[src/rtl/regfile_writeback.sv]
// Writeback stage with a one-entry pending register, a 32x32 writable register
// file, and two registered operand read ports bypassed from the pending entry.
module regfile_writeback #(
  parameter int unsigned NREGS = 32,
  parameter int unsigned ERRW  = 8
) (
  input  logic            CLK,
  input  logic            RESET,
  input  logic [4:0]      ReadReg1,
  input  logic [4:0]      ReadReg2,
  input  logic            RdEn,
  input  logic            WbValid,
  input  logic [4:0]      WriteReg,
  input  logic [31:0]     WbData,
  input  logic [3:0]      WbCtl,
  output logic [31:0]     A,
  output logic [31:0]     B,
  output logic            WbPending,
  output logic [ERRW-1:0] ErrCount
);

  localparam int unsigned AW   = 5;
  localparam int unsigned DW   = 32;
  localparam int unsigned CTLW = 4;

  localparam logic [CTLW-1:0] CTL_ILLEGAL = CTLW'(15);
  localparam logic [ERRW-1:0] ERR_MAX     = '1;

  logic [DW-1:0]   regs [NREGS];
  logic            wb_v;
  logic [AW-1:0]   wb_reg;
  logic [DW-1:0]   wb_data;

  logic            legal_c;
  logic            illegal_c;
  logic [DW-1:0]   a_next_c;
  logic [DW-1:0]   b_next_c;
  logic [ERRW-1:0] err_next_c;

  // Register file contents after reset: r0..r3 preloaded, the rest cleared.
  function automatic logic [DW-1:0] reset_value(input int unsigned idx);
    case (idx)
      0:       reset_value = DW'(3);
      1:       reset_value = DW'(4);
      2:       reset_value = DW'(1);
      3:       reset_value = DW'(2);
      default: reset_value = '0;
    endcase
  endfunction

  // Result classification, bypassed operand selection and saturating error count.
  always_comb begin
    legal_c    = WbValid && (WbCtl != CTL_ILLEGAL);
    illegal_c  = WbValid && (WbCtl == CTL_ILLEGAL);

    a_next_c   = regs[ReadReg1];
    if (wb_v && (wb_reg == ReadReg1)) begin
      a_next_c = wb_data;
    end

    b_next_c   = regs[ReadReg2];
    if (wb_v && (wb_reg == ReadReg2)) begin
      b_next_c = wb_data;
    end

    err_next_c = ErrCount;
    if (illegal_c && (ErrCount != ERR_MAX)) begin
      err_next_c = ErrCount + ERRW'(1);
    end
  end

  // Commit the pending entry while capturing the next one, so results stream
  // one per cycle; reset drops the pending entry without committing it.
  always_ff @(posedge CLK) begin
    if (RESET) begin
      for (int unsigned i = 0; i < NREGS; i++) begin
        regs[AW'(i)] <= reset_value(i);
      end
      wb_v     <= 1'b0;
      wb_reg   <= '0;
      wb_data  <= '0;
      A        <= '0;
      B        <= '0;
      ErrCount <= '0;
    end else begin
      if (wb_v) begin
        regs[wb_reg] <= wb_data;
      end
      wb_v <= legal_c;
      if (legal_c) begin
        wb_reg  <= WriteReg;
        wb_data <= WbData;
      end
      if (RdEn) begin
        A <= a_next_c;
        B <= b_next_c;
      end
      ErrCount <= err_next_c;
    end
  end

  assign WbPending = wb_v;

endmodule

[config.mk]
export PLATFORM = asap7
export DESIGN_NAME = regfile_writeback
export DESIGN_NICKNAME = d
export VERILOG_FILES = /design/src/rtl/regfile_writeback.sv
export SDC_FILE = /design/constraint.sdc
export NUM_CORES = 2
export LEC_CHECK = 0
export BUFFER_PORTS_ARGS = -buffer_cell BUFx3_ASAP7_75t_R
export CAP_MARGIN = 0
export CELL_PAD_IN_SITES_DETAIL_PLACEMENT = 2
export CELL_PAD_IN_SITES_GLOBAL_PLACEMENT = 2
export CORE_MARGIN = 3
export CORE_UTILIZATION = 45
export CORNER = TC
export CTS_BUF_LIST = BUFx4_ASAP7_75t_R BUFx8_ASAP7_75t_R
export CTS_CLUSTER_SIZE = 30
export DETAILED_ROUTE_END_ITERATION = 10
export PLACE_DENSITY_LB_ADDON = 0.1
export SLEW_MARGIN = 20
export SYNTH_ARGS = -nofsm -noshare
export SYNTH_HDL_FRONTEND = slang
export SYNTH_SLANG_ARGS = --single-unit
[constraint.sdc]
# times in ps, capacitances in fF
create_clock -name CLK -period 570 [get_ports CLK]
set_input_delay 0 -clock CLK [delete_from_list [all_inputs] [get_ports CLK]]
set_output_delay 0 -clock CLK [all_outputs]
set_load 5 [all_outputs]
# Word level (Yosys, flattened, before mapping)

Memory sizes are Yosys's and may differ from the RTL's. A register that Yosys moved wholly into a read port is not among the register bits.
Index checks and enable logic that the tools add are counted.

Register bits: 46
Memory bits (writable): 1024
Input port bits: 55
Output and inout bits: 73
Logic and storage cells: 21
Memories kept: 1

Add/subtract/negate cells: 1
Equality and inequality tests: 3
Muxes and demuxes: 8
Reductions and logical operators: 4

Memories:

| name | depth | width | rd ports | clocked after memory_dff | write ports | line | source |
|---|---|---|---|---|---|---|---|
| regs | 32    | 32    | 2        | 2                        | 32          | 29   | `logic [DW-1:0] regs [NREGS];` |

Operators with widths:

| operator                                                      | number |
|---|---|
| 32-bit two-way mux                                            | 1 |
| 32-bit OR reduction                                           | 1 |
| 8-bit by 1-bit adder with 8-bit output, second input constant | 1 |
| 8-bit inequality test, second input constant                  | 1 |
| 1-bit two-way mux                                             | 6 |
| 5-bit two-way mux                                             | 1 |
| 4-bit equality test, second input constant                    | 1 |
| 4-bit inequality test, second input constant                  | 1 |
| 1-bit logical AND                                             | 3 |

# Logic depth before layout (Yosys ltp)

Depth after elaboration: 5
Depth in mapped cells: 11
Mapped depth without buffers: 7

# Least setup slack after synthesis

OpenSTA, ideal clock, no wires.

Path type: reg-to-reg
From: register, netlist name wb_reg[4]
To: register A[12] (read register of regs)
Setup time: 20.8 ps
Arrival: 295.7 ps
Required time: 549.2 ps
Setup slack: 253.5 ps
Stages on the path, launching flop included: 9
Buffers on the path: 2
Period minus slack after synthesis: 316.5 ps
Cells stage by stage: DFFHQNx1 BUFx3 XNOR2x2 AO221x1 OR3x1 BUFx3 AND3x1 OA211x2 NOR3x1

RTL lines:

| what      | line | source |
|---|---|---|
| to (decl) | 16   | `output logic [31:0] A,` |

==> summary.md <==
| Metric | Value |
|---|---|
| Run status | complete, no violations |
| Most used cell, CP | OA211x2 |
| Via density | 10.2 |
| Endpoint class of the critical path | register |
| Ys async rst share | 0% |
| Die W | 51.6 um |
| Peak supply drop | 2.11 mV |
| Worst Path Required | 668 ps |
| Syn-to-layout area delta | 4.42% |
| Number of synthesized register bits | 1134 |
| Die ar. | 0.00267 mm^2 |
| Final setup margin | 73.9 ps |
| Crit-path cells | INVx1 -> AO221x1 -> OR4x2 -> AND3x1 -> OA211x2 -> AOI211x1 -> OA211x2 |
| Critical path type | register to register |
| Most frequent cells in the layout | DFFHQNx1 (1102), OR3x1 (1075), OAI21x1 (1047) |
| Row cnt | 168 |
| Detailed-router iteration count before antenna repair | 5 |
| Count of cell types in the netlist | 41 |
| CTS resizes | 0 |
| Sequential Area | 331 um^2 |
| Commonest non-fill, non-tap cell in the layout | DFFHQNx1 |
| Placed cells | 7378 |
| Fin crit share | 87.0% |
| RSZ-0062 raised after global routing | false |
| Fraction of layout cells with a size suffix above 1 | 28.8% |
| H-tree levels | 4 |
| First-pass GRT wire length | 51600 um |
| Final Non-Filler Cells | 7925 |
| M3 WL | 18100 um |
| Placer congestion estimate | 0.623 |
| Area of the multi-input gates | 523 um^2 |
| Detailed Place HPWL | 22300 um |
| CTS root buf | BUFx8 |
| Post-Place Setup Slack | 79.9 ps |
| DRT iter0 DRCs | 2258 |
| Critical Path Start Type | register |
| Synthesized instance count | 7520 |
| CTS Sinks | 1134 |
| CTS buffer count | 149 |
| Cell area after synthesis | 937 um^2 |
| Lkg Pwr | 0.897 uW |
| Final Net Count | 7445 |
| Synth warnings | 1 |
| Worst Path Arrival | 594 ps |
| Post-DRT Antenna Nets | 0 |
| CORE AREA | 0.00207 mm^2 |
| Clock transition at path regs | 16 ps |
| Mean post-synth cell area | 0.125 um^2 |
| Final setup fails | 0 |
| Max-Cap Viols | 0 |
| Hold Vio Cnt, Final | 0 |
| Sequential share of the synthesized area | 35.3% |
| M2 wire length | 13600 um |
| Largest Register | regs |
| Worst clock skew | 9.90 ps |
| Largest net degree at the start of global routing | 181 |
| # DRC | 0 |
| Synth Flop Type | DFFHQNx1 |
| Vias in the first global route | 69800 |
| Skew-Pair Late Insertion Delay | 115 ps |
| Fill cells | 13200 |
| Slew margin rel. | 13.9% |
| Worst-Margin Slew | 275 ps |
| Slowest-stage cell, CP | AND3x1 |
| Fin. max-slew vios | 0 |
| Post-CTS setup buffer count | 0 |
| # IOs | 128 |
| Grt total ovfl | 0 |
| Min Hold Slack | 16.9 ps |
| PortBufs | 127 |
| Mapped Nets | 7575 |
| Via count | 81000 |
| Final WL | 38400 um |
| Top achievable clock speed | 2020 MHz |
| Tot GR Track Use | 16.4% |
| Routed len/inst | 4.85 um |
| CP top delay family | simple AND/OR/NAND/NOR gates |
| Max reg flops | 1024 |
| WL M4 | 5230 um |
| WP buf/inv | 1 |
| Die Span Y | 51.6 um |
| Initial Util | 45.3% |
| Max incr delay on CP | 99 ps |
| Crit Path Max Fanout | 22 |
| Ant. Diodes | 0 |
| Tmin final | 496 ps |
| Pwr/cell area | 5570 mW/mm^2 |
| Worst Hold Class | input port to register |
| TNS Setup | 0 ps |
| CTS tree | done |
| CTS max path bufs | 3 |
## per-layer routing
metal  vias up  GRT usage [%]  part of all wire [%]
M1       26300              -                     -
M2       47200           36.8                    35
M6          16          0.115                  0.13
M4         797           6.28                    14
M3        6555           32.9                    47
M5          32           3.90                   3.5
M7           -          0.105                  0.13
## layout make-up
class,count,share of cell area [%]
Clock buffer,231,3.75
Clock inverter,34,0.256
Inverter,400,1.83
Multi-Input combinational cell,5122,53.5
Sequential cell,1134,33.9
Tap cell,421,1.26
Timing Repair Buffer,583,5.60
## through the flow
| stage | power (uW) | area (um^2) | util (%) |
|---|---|---|---|
| 5_1_grt | 5530 | 978 | 47.3 |
| 3_3_place_gp | 3260 | 915 | 44.2 |
| 3_5_place_dp | 3270 | 915 | 44.2 |
| 4_1_cts | 5400 | 973 | 47.1 |
| 2_1_floorplan | 3090 | 937 | - |
| 6_report | 5450 | 978 | 47.3 |
## synthesized netlist by cell type (90+ instances only)
cell / number / area [um^2]
OAI21x1: 1047 / 122
AO221x1: 90 / 13.1
INVx1: 394 / 17.2
AND2x2: 404 / 35.3
AO21x1: 420 / 36.7
DFFHQNx1: 1134 / 331
AO22x1: 111 / 14.6
BUFx2: 762 / 55.5
OR4x1: 122 / 12.5
OR2x2: 119 / 10.4
OA211x2: 584 / 68.1
NAND2x1: 759 / 66.4
OR3x1: 1075 / 94.0
## power by group
group          switching [uW]  internal, uW
registers                59.1          2400
clock network             951          1240
logic                     491           312
total                    1500          3950
## worst paths after layout
kind              endpoint         from  slack (ps)  cells past startpoint
setup reg to reg     B[27]    wb_reg[4]          74                      7
hold reg to reg      A[26]        A[26]          63                      1
hold / removal       B[31]  ReadReg2[0]          17                      7
setup / recovery     B[27]    wb_reg[4]          74                      7
## worst register-to-register path: stages, from the launching register on
cell	delay, ps
DFFHQNx1	81
INVx1	32
AO221x1	36
OR4x2	90
AND3x1	103
OA211x2	92
AOI211x1	16
OA211x2	30
## cells by family (layout without fill, tap and decap cells)
logic type / after synthesis / in the layout / share of synthesized area, %
buf+inv: 1264 / 1248 / 8.88
flops: 1134 / 1134 / 35.3
xor+xnor: 9 / 9 / 0.156
compound gates: 2510 / 2510 / 31.0
simple gates: 2603 / 2603 / 24.7
## what timing repair did
item / CTS / global route
hold buffers: 269 / 1
endpoints found under the setup margin: 0 / 0
endpoints found under the hold margin: 400 / 3
Note: power is estimated with default switching activity, not from simulation.
